## config.mk

```make
export PLATFORM = ihp-sg13g2
export DESIGN_NAME = rf_ctrl
export DESIGN_NICKNAME = d
export VERILOG_FILES = /design/src/rtl/rf_ctrl.sv
export SDC_FILE = /design/constraint.sdc
export NUM_CORES = 1
export LEC_CHECK = 0
export ABC_AREA = 1
export BUFFER_PORTS_ARGS = -buffer_cell sg13g2_buf_2
export CAP_MARGIN = 20
export CORE_MARGIN = 35
export CORE_UTILIZATION = 30
export CTS_CLUSTER_SIZE = 4
export DETAILED_ROUTE_END_ITERATION = 7
export GPL_ROUTABILITY_DRIVEN = 0
export HOLD_SLACK_MARGIN = 0.02
export PLACE_DENSITY = 0.47
export SLEW_MARGIN = 20
export SYNTH_ARGS = -nofsm -noshare
export SYNTH_HDL_FRONTEND = slang
export SYNTH_SLANG_ARGS = --single-unit
```

## constraint.sdc

```tcl
create_clock -name clk -period 1.67 [get_ports clk]
set_input_delay 0 -clock clk [delete_from_list [all_inputs] [get_ports clk]]
set_output_delay 0 -clock clk [all_outputs]
set_load 0.01 [all_outputs]
```

## src/rtl/rf_ctrl.sv

```systemverilog
// 32x32 register file with a self-initialising INIT sequence and a
// two-requester round-robin arbiter sharing the single write port.
module rf_ctrl (
    input  logic        clk,
    input  logic        rst,
    input  logic [4:0]  Address1,
    input  logic [4:0]  Address2,
    output logic [31:0] Source1,
    output logic [31:0] Source2,
    input  logic        wr_req0,
    input  logic        wr_req1,
    input  logic [4:0]  wr_addr0,
    input  logic [4:0]  wr_addr1,
    input  logic [31:0] wr_data0,
    input  logic [31:0] wr_data1,
    output logic        wr_gnt0,
    output logic        wr_gnt1,
    output logic        ready
);

    typedef enum logic {INIT = 1'b0, RUN = 1'b1} state_t;

    typedef struct packed {
        logic        req;
        logic [4:0]  addr;
        logic [31:0] data;
    } wr_req_t;

    localparam logic [31:0] INIT_TABLE [32] = '{
        32'd21,   32'd444,  32'd178,  32'd365,  32'd33,   32'd89,   32'd49,   32'd11,
        32'd347,  32'd44,   32'd1000, 32'd2000, 32'd71,   32'd38,   32'd19,   32'd51,
        32'd663,  32'd1871, 32'd364,  32'd1110, 32'd197,  32'd180,  32'd1,    32'd619,
        32'd42,   32'd43,   32'd831,  32'd39,   32'd734,  32'd92,   32'd3456, 32'd1234
    };

    state_t      state, state_nxt;
    logic [4:0]  cnt;
    logic        ptr;
    logic [1:0]  gnt;
    logic        we;
    logic [4:0]  waddr;
    logic [31:0] wdata;
    logic [31:0] regs [32];
    wr_req_t     rq [2];

    assign rq[0] = '{req: wr_req0, addr: wr_addr0, data: wr_data0};
    assign rq[1] = '{req: wr_req1, addr: wr_addr1, data: wr_data1};

    always_comb begin
        state_nxt = state;
        gnt       = 2'b00;
        we        = 1'b0;
        waddr     = cnt;
        wdata     = INIT_TABLE[cnt];
        case (state)
            INIT: begin
                we = 1'b1;
                if (cnt == 5'd31)
                    state_nxt = RUN;
            end
            RUN: begin
                // Contention goes to ptr; a lone requester wins regardless of ptr.
                if (rq[0].req && rq[1].req)
                    gnt = ptr ? 2'b10 : 2'b01;
                else
                    gnt = {rq[1].req, rq[0].req};
                if (gnt[1]) begin
                    we    = 1'b1;
                    waddr = rq[1].addr;
                    wdata = rq[1].data;
                end else if (gnt[0]) begin
                    we    = 1'b1;
                    waddr = rq[0].addr;
                    wdata = rq[0].data;
                end
            end
            default: state_nxt = INIT;
        endcase
    end

    always_ff @(posedge clk) begin
        if (rst) begin
            state <= INIT;
            cnt   <= 5'd0;
            ptr   <= 1'b0;
        end else begin
            state <= state_nxt;
            if (state == INIT)
                cnt <= cnt + 5'd1;
            // Pointer moves to the loser: granting 0 points at 1 and vice versa.
            if (gnt != 2'b00)
                ptr <= gnt[0];
        end
    end

    // Storage is deliberately not reset; INIT rewrites every entry.
    always_ff @(posedge clk) begin
        if (!rst && we)
            regs[waddr] <= wdata;
    end

    assign wr_gnt0 = gnt[0];
    assign wr_gnt1 = gnt[1];
    assign ready   = (state == RUN);
    assign Source1 = (state == RUN) ? regs[Address1] : 32'd0;
    assign Source2 = (state == RUN) ? regs[Address2] : 32'd0;

endmodule

```

======== Yosys cells after proc, flatten, opt, wreduce, memory -nomap -nowiden ========
Memories as Yosys holds them, arrays and structs flattened.
Cells that the tools add are included.
Widths: inputs -> output; s select.
storage, ports and cells
  input bits .............................. 88
  output and inout bits ................... 67
  word-level logic and storage cells ...... 35
  RAM bits ................................ 1024
  register bits ........................... 7
  memories ................................ 2
  bits in read-only memories .............. 1024
operators by class
  bitwise logic cells ..................... 2
  muxes and demuxes ....................... 21
  $add $sub $neg .......................... 1
  equality and inequality tests ........... 1
  magnitude comparators ................... 1
  reduce and logical (&&, ||, !) cells .... 4
memory list
  memory            words  width  rd ports  clocked after Yosys merged registers in  write ports  line  text
  (name not given)  32     32     1         0                                        0            54    wdata = INIT_TABLE[cnt];
  regs              32     32     2         0                                        1            43    logic [31:0] regs [32];
operator list
  cell                 count
  $mux 32              7
  $mux 5               3
  $mux 2               4
  $ge 6x6->1 const B   1
  $mux 1               6
  $not 5->6            1
  $add 5x1->5 const B  1
  $eq 5x5->1 const B   1
  $logic_and 1x1->1    2
  $pmux 1 s2           1
  $reduce_bool 2->1    1
  $logic_not 1->1      1
  $not 1->1            1

======== Depth between registers and ports, before layout ========
Gate-level depths: netlist of run 1.
  word-level depth ........................ 9
  mapped depth ............................ 18
  mapped depth without buffers ............ 11

======== Worst setup path after synthesis of run 1 ========
Ideal clock, no wire load.
  path kind ............................... reg-to-reg
  start ................................... register state, in the netlist ready
  end ..................................... memory regs[28][3]
  cell stages (with the launch flop) ...... 16
  period minus slack after synthesis ...... 1.454 ns
  data arrival time ....................... 1.335 ns
  buffers on the path ..................... 7
  setup slack ............................. 0.216 ns
  setup time .............................. 0.119 ns
  data required time ...................... 1.551 ns
  cells stage by stage .................... dfrbpq_1 buf_4 nand3_1 buf_8 nand2_2 buf_8 nor2_1 nor2_2 buf_8 nor2b_2 buf_8 nand2_2 buf_8 buf_16 nand2_2 nand2_2
on the way
  word-level cells in the longest chain between the ends .. 5
  elaborated cells on any way between the ends .. 7
  those cells by class .................... mux (5); bitwise (1); reduce/logical (1)
RTL lines
  item                          line  text
  from (decl)                   36    state_t state, state_nxt;
  from (signal assigned)        87    state <= state_nxt;
  $not 1->1                     n/a
  $pmux 1 s2                    55    case (state)
  $logic_and 1x1->1             98    if (!rst && we)
  $mux 1                        98
  $mux 1 (implied by the code)  99    regs[waddr] <= wdata;
  to (decl)                     43
Parallel ways exist; a longest one is shown, timed or not.

======== Final worst setup path of run 1 ========
  start ................................... register ptr
  end ..................................... memory regs[15][14]
on the way
  word-level cells in the longest chain between the ends .. 9
  elaborated cells on any way between the ends .. 15
  those cells by class .................... mux (14); reduce/logical (1)
RTL lines
  item                          line  text
  from (decl)                   38    logic ptr;
  from (signal assigned)        92    ptr <= gnt[0];
  $mux 2 (*)                    64    gnt = ptr ? 2'b10 : 2'b01;
  $mux 2 (*)                    63    if (rq[0].req && rq[1].req)
  $mux 2 (*)                    55
  $mux 1                        71    end else if (gnt[0]) begin
  $mux 1                        67    if (gnt[1]) begin
  $pmux 1 s2                    55
  $logic_and 1x1->1             98
  $mux 1                        98
  $mux 1 (implied by the code)  99
Every way passes the cells marked *; elsewhere a longest branch is shown, timed or not. The select of a mux whose other input is x is not followed.

==> results of run 1 <==
sequential cells by signal, indices dropped and copies added, names as in the netlist:
name and cells:
regs 1024, cnt 5, ptr 1, ready 1
worst min-delay path by stage:
| stage | startpoint | to | slack, ns |
|---|---|---|---|
| final | wr_data1[9] | regs[2][9] | 0.13 |
| after global routing | wr_data0[6] | regs[19][6] | 0.07 |
| after CTS | rst | cnt[3] | -0.07 |
| after detailed placement | rst | ptr | 0.21 |
| after global placement | rst | ptr | 0.20 |
| after floorplan | ready | ready | 0.18 |
what timing repair did:
item	CTS	global route
hold buffers	70	1
setup buffers	139	49
pin swaps	241	84
gates resized for setup	693	361
hold endpoints to repair	610	3
cloned	0	0
setup endpoints to repair	1088	1090
power groups by stage:
stage	sequential (mW)	combinational, mW	clock [mW]
after floorplan	34.9	3.77	0
after global placement	35.0	6.22	0
after detailed placement	35.0	6.27	0
after CTS	34.8	6.62	41.7
after global routing	34.9	7.51	43.0
final	34.8	6.93	41.7
layout by cell type (no fill, tap or decap), types with 530 or more instances in the layout:
master	instances
nand2_1	2143
nand3_1	2032
nand2_2	1434
tiehi	1031
dfrbpq_1	952
buf_1	776
buf_16	570
inv_1	551
o21ai_1	551
a21oi_1	530
cells by family after synthesis:
logic type,count (synthesis)
AND/OR/NAND/NOR,6120
buffers and inverters,1567
AO/OA/AOI/OAI,1099
flip-flops,1031
XOR/XNOR,1
other,1
cell type report:
type	instances	area, µm²
Fill cell	27700	263000
Clock buffer	345	15600
Tie cell	1031	7480
Timing Repair Buffer	2196	35200
Antenna cell	1	5.44
Clock inverter	1	5.44
Multi-Input combinational cell	7220	64400
Inverter	607	3430
Sequential cell	1031	50700
metal layers:
| metal | up-vias | routed length, µm | GRT usage (%) |
|---|---|---|---|
| Metal1 | 36700 | - | - |
| Metal5 | - | 1360 | 0.0770 |
| Metal3 | 2756 | 220000 | 18.7 |
| Metal2 | 34400 | 210000 | 22.9 |
| Metal4 | 60 | 21100 | 0.459 |
worst max-delay path: stages, from the launching register on:
cell and delay, ns:
dfrbpq_2 0.19, inv_2 0.04, nand2_2 0.05, nand3_1 0.18, buf_1 0.13, nand2_2 0.06, nor2_2 0.04, nor2_2 0.10
nand2_2 0.14, buf_1 0.11, nor2_2 0.06, buf_8 0.11, buf_16 0.08, nand2_2 0.09, buf_8 0.13, buf_16 0.09
buf_2 0.08, nand2_2 0.03, nand2_2 0.04
==> impl_metrics.env, run 1 <==
export IMPL_status="finished with violations"
export IMPL_failed_checks="fanout limit, setup timing"
export IMPL_powerDensity_nw_per_um2=472
export IMPL_worstPathArrival_ns=2.22
export IMPL_port_buffers=154
export IMPL_drt_first_pass_iters=6
export IMPL_ant_nets=0
export IMPL_initial_core_util_pct=30.2
export IMPL_ys_ff_latch=1031
export IMPL_nets=12500
export IMPL_routed_wl_um=453000
export IMPL_peakVddDrop_uv=20900
export IMPL_n_tap_cell=0
export IMPL_finish_utilization_pct=40.2
export IMPL_fin_crit_sh_pct=112
export IMPL_coreArea_um2=440000
export IMPL_worstSetupEndpoint="regs[15][14]"
export IMPL_hold_viol_final=0
export IMPL_crit_start="ptr"
export IMPL_synth_compound_gate_area_share_pct=7.54
export IMPL_cellLeakagePower_nw=17800
export IMPL_fin_hold_ws_ns=0.132
export IMPL_switching_share_pct=19.5
export IMPL_p_int_mw=67.1
export IMPL_grt_max_degree=17
export IMPL_fmax_ghz=0.534
export IMPL_yosys_cell_types_count=33
export IMPL_fin_setup_tns_ns=-62.22
export IMPL_avgSynthCellArea_um2=13.5
export IMPL_worst_hold_path_num_cells=7
export IMPL_pin_count=155
export IMPL_place_area_um2=151000
export IMPL_cp_max_fo=6
export IMPL_drc_errors=0
export IMPL_instances_no_fill=12400
export IMPL_yosysWarnings=1
export IMPL_layout_drive_gt1_share_pct=27.3
export IMPL_cap_viol_max_count=0
export IMPL_p_sw_mw=16.3
export IMPL_syn_to_final_growth_pct=33.3
export IMPL_grt_pass1_wl_um=634000
export IMPL_insertion_delay_ns=0.47
export IMPL_critPathLaunchType="flop"
export IMPL_overflow=0
export IMPL_grt_antenna_before_repair=3
export IMPL_via_per_inst=5.95
export IMPL_finalCriticalPeriod_ns=1.87
export IMPL_required_ns=2.01
export IMPL_cts_root_buf="buf_16"
export IMPL_muxShareOfSynthArea_pct=0
export IMPL_setup_ws_ns=-0.203
export IMPL_finClkSkew_ns=0.0206
export IMPL_yosysTopAreaCellShare_pct=38.1
export IMPL_synth_xor_area_share_pct=0.0109
export IMPL_synth_simple_gate_area_share_pct=39.8
export IMPL_die_x_um=735
export IMPL_critPathCaptureType="flop"
export IMPL_rsz0062_at_grt="true"
export IMPL_syn_area_um2=133000
export IMPL_power_sequential_fraction_pct=41.7
export IMPL_yosys_area_top_type="dfrbpq_1"
export IMPL_netlist_instances=9819
export IMPL_cts_max_path_buffers=4
export IMPL_vias=73900
export IMPL_cts_sinks=1031
export IMPL_r2r_start="ptr"
export IMPL_cts_inserted_buffers=339
export IMPL_synth_flop_cell="dfrbpq_1"
export IMPL_htreeDepth=6
export IMPL_rows=175
export IMPL_clk_pin_slew_worst_paths_ns=0.02
export IMPL_fp_dieH_um=735
export IMPL_first_global_vias=73300
export IMPL_yosysMostFrequentCell="nand2_1"
export IMPL_clockPowerShare_pct=50.0
export IMPL_drv_fanout=2
export IMPL_synth_comb_area_leader="simple AND/OR/NAND/NOR gates"
export IMPL_dp_hpwl_um=353000
export IMPL_r2r_cells=18
export IMPL_wl_per_cell_um=36.5
export IMPL_grt_use_total_pct=10.5
export IMPL_ys_top_cells_by_area="dfrbpq_1 (38%), nand3_1 (14%), nand2_1 (14%)"
export IMPL_fin_area_um2=177000
export IMPL_cts_tree="done"
export IMPL_combPwrFrac_pct=8.3
export IMPL_die_area_um2=540000
export IMPL_path_class="reg -> reg"
export IMPL_drt_iter0_markers=5008
export IMPL_place_ws_ns=-0.319
export IMPL_tightestPinTransition_ns=0.365
export IMPL_slew_headroom_pct=85.4
export IMPL_slew_viol_final=0
export IMPL_setup_violations=1007
export IMPL_reg2reg_to="regs[15][14]"
export IMPL_fin_total_pwr_mw=83.4
export IMPL_reg2reg_slack_ns=-0.20
export IMPL_ys_seq_area_share_pct=38.1
export IMPL_hold_path_class="in -> reg"
export IMPL_yosys_top_cells_count="nand2_1 (2498), nand3_1 (2032), nand2_2 (1079), dfrbpq_1 (1031), inv_1 (600)"
export IMPL_placed_cells=11800
(Power assumes the default switching activity.)
==> run 2, diff against run 1 <==
--- a/config.mk
+++ b/config.mk
@@ -8,6 +8,7 @@
 export ABC_AREA = 1
 export BUFFER_PORTS_ARGS = -buffer_cell sg13g2_buf_2
 export CAP_MARGIN = 20
+export CORE_ASPECT_RATIO = 0.5
 export CORE_MARGIN = 35
 export CORE_UTILIZATION = 30
 export CTS_CLUSTER_SIZE = 4
==> run 2 against run 1 <==
Register-to-register slack got worse by 0.11 ns. The flow finishes with violations (setup timing). Total power decreased by 0.14%. Maximum frequency decreased by 5.7%. Cell count increased by 0.11%. Clock power about the same.
==> impl_metrics.env, run 2 (synthesis results as in run 1) <==
export IMPL_largest_reg_flops=1024
export IMPL_cts_tree="done"
export IMPL_layout_common_cells="nand2_1 (2437), nand3_1 (2032), nand2_2 (1140)"
export IMPL_grt_pass1_wl_um=629000
export IMPL_min_from="wr_data1[21]"
export IMPL_insertion_delay_ns=0.43
export IMPL_first_global_vias=72500
export IMPL_syn_to_final_growth_pct=31.5
export IMPL_fin_area_um2=174000
export IMPL_failed_checks="setup timing"
export IMPL_via_per_inst=5.86
export IMPL_hold_end="regs[31][21]"
export IMPL_final_common_cell="nand2_1"
export IMPL_peakVddDrop_uv=44100
export IMPL_layout_drive_gt1_share_pct=24.6
export IMPL_initial_core_util_pct=30.3
export IMPL_htreeDepth=6
export IMPL_vias=72900
export IMPL_cts_inserted_buffers=331
export IMPL_required_ns=1.97
export IMPL_drt_iter0_markers=4557
export IMPL_overflow=0
export IMPL_setup_ws_ns=-0.317
export IMPL_reg2reg_slack_ns=-0.32
export IMPL_grt_use_total_pct=10.3
export IMPL_critPathCaptureType="flop"
export IMPL_r2r_cells=19
export IMPL_cellLeakagePower_nw=17700
export IMPL_hold_viol_final=0
export IMPL_drt_first_pass_iters=5
export IMPL_grt_antenna_before_repair=8
export IMPL_drc_errors=0
export IMPL_status="finished with violations"
export IMPL_hold_path_class="in -> reg"
export IMPL_pin_count=155
export IMPL_clk_pin_slew_worst_paths_ns=0.02
export IMPL_drv_fanout=0
export IMPL_routed_wl_um=454000
export IMPL_rsz0062_at_grt="true"
export IMPL_grt_max_degree=9
export IMPL_finalCriticalPeriod_ns=1.99
export IMPL_coreArea_um2=437000
export IMPL_r2r_start="ptr"
export IMPL_place_area_um2=153000
export IMPL_dp_hpwl_um=360000
export IMPL_worstPathArrival_ns=2.29
export IMPL_cts_max_path_buffers=4
export IMPL_reg2reg_to="regs[8][2]"
export IMPL_path_class="reg -> reg"
export IMPL_cp_max_fo=8
export IMPL_slew_viol_final=0
export IMPL_die_x_um=1010
export IMPL_slew_headroom_pct=71.0
export IMPL_fmax_ghz=0.503
export IMPL_ant_nets=0
export IMPL_cap_viol_max_count=0
export IMPL_rows=123
export IMPL_port_buffers=154
export IMPL_finClkSkew_ns=0.0183
export IMPL_wl_per_cell_um=36.5
export IMPL_critPathLaunchType="flop"
export IMPL_cts_sinks=1031
export IMPL_die_area_um2=546000
export IMPL_worst_hold_path_num_cells=6
export IMPL_setup_violations=1026
export IMPL_largestRegisters="regs x1024, cnt x5"
export IMPL_tightestPinTransition_ns=0.728
export IMPL_n_tap_cell=0
export IMPL_largest_register="regs"
export IMPL_fp_dieH_um=540
export IMPL_powerDensity_nw_per_um2=478
export IMPL_cts_root_buf="buf_16"
export IMPL_place_ws_ns=-0.444
export IMPL_fin_crit_sh_pct=119
export IMPL_nets=12500
run 2: cell types whose count changed in the layout (fill, tap and decap cells not counted), moves of 20 or more:
| cell | previous run | this run |
|---|---|---|
| nand2_1 | 2143 | 2437 |
| nand2_2 | 1434 | 1140 |
| buf_8 | 486 | 548 |
| buf_16 | 570 | 518 |
| dlygate4sd3_1 | 71 | 32 |
| inv_2 | 53 | 20 |
| inv_1 | 551 | 582 |
| dfrbpq_1 | 952 | 982 |
| dfrbpq_2 | 79 | 49 |
| buf_2 | 468 | 488 |
run 2: where the power goes:
part	switching (mW)	internal (mW)
logic	4.18	2.67
clock network	11.7	29.9
registers	0.340	34.4
run 2: worst max-delay path, cell delays in order (launching register included):
cell and delay (ns):
dfrbpq_2 0.18, buf_2 0.08, buf_8 0.07, nand2_2 0.04, buf_8 0.08, nand2_2 0.07
buf_2 0.10, nand2_2 0.05, a21oi_2 0.07, nor2_2 0.14, nand2_2 0.09, buf_2 0.09
nor2_2 0.11, buf_8 0.14, nand2_2 0.17, buf_16 0.14, buf_8 0.08, buf_8 0.07
nand2_2 0.03, nand2_2 0.04
run 2: cell type report:
cell class | instances | area [µm²]
timing repair buffer | 2208 | 34100
multi-input combinational | 7220 | 63200
fill | 27700 | 263000
clock buffer | 345 | 15600
antenna | 3 | 16.3
inverter | 607 | 3380
tie | 1031 | 7480
clock inverter | 1 | 5.44
sequential | 1031 | 50600
run 2: metrics by stage:
stage	power (mW)	std cells	hold slack (ns)	util [%]	setup TNS, ns
finish	83.3	12400	0.0816	39.9	-213.11
global route	85.2	12400	0.0320	39.9	-344.31
CTS	83.0	12400	0.0256	39.1	-166.86
detailed placement	41.5	12000	0.200	35.0	-90.55
global placement	41.5	12000	0.206	34.9	-108.04
floorplan	38.6	10800	0.176	-	0
run 2: timing repair:
action,4_1_cts,5_1_grt
endpoints found under the hold margin,155,0
setup endpoints to repair,1011,1088
setup buffers,34,66
pin swaps,201,60
hold buffers,32,0
gates cloned,0,0
gates resized for setup,271,286
run 2: worst max-delay path by stage:
stage,from,cells after the start,slack [ns],endpoint
after floorplan,ready,15,0.22,regs[28][3]
after global placement,ptr,12,-0.49,regs[28][18]
after detailed placement,ptr,12,-0.44,regs[3][19]
after CTS,ptr,12,-0.32,regs[10][19]
after global routing,ptr,19,-0.43,regs[9][26]
final,ptr,19,-0.32,regs[8][2]
run 2: layer usage:
metal	GRT usage, %	vias to the layer above	wire [µm]
Metal5	0.0438	-	1150
Metal3	18.8	2161	225000
Metal1	-	36700	-
Metal4	0.271	57	17900
Metal2	22.2	34000	210000
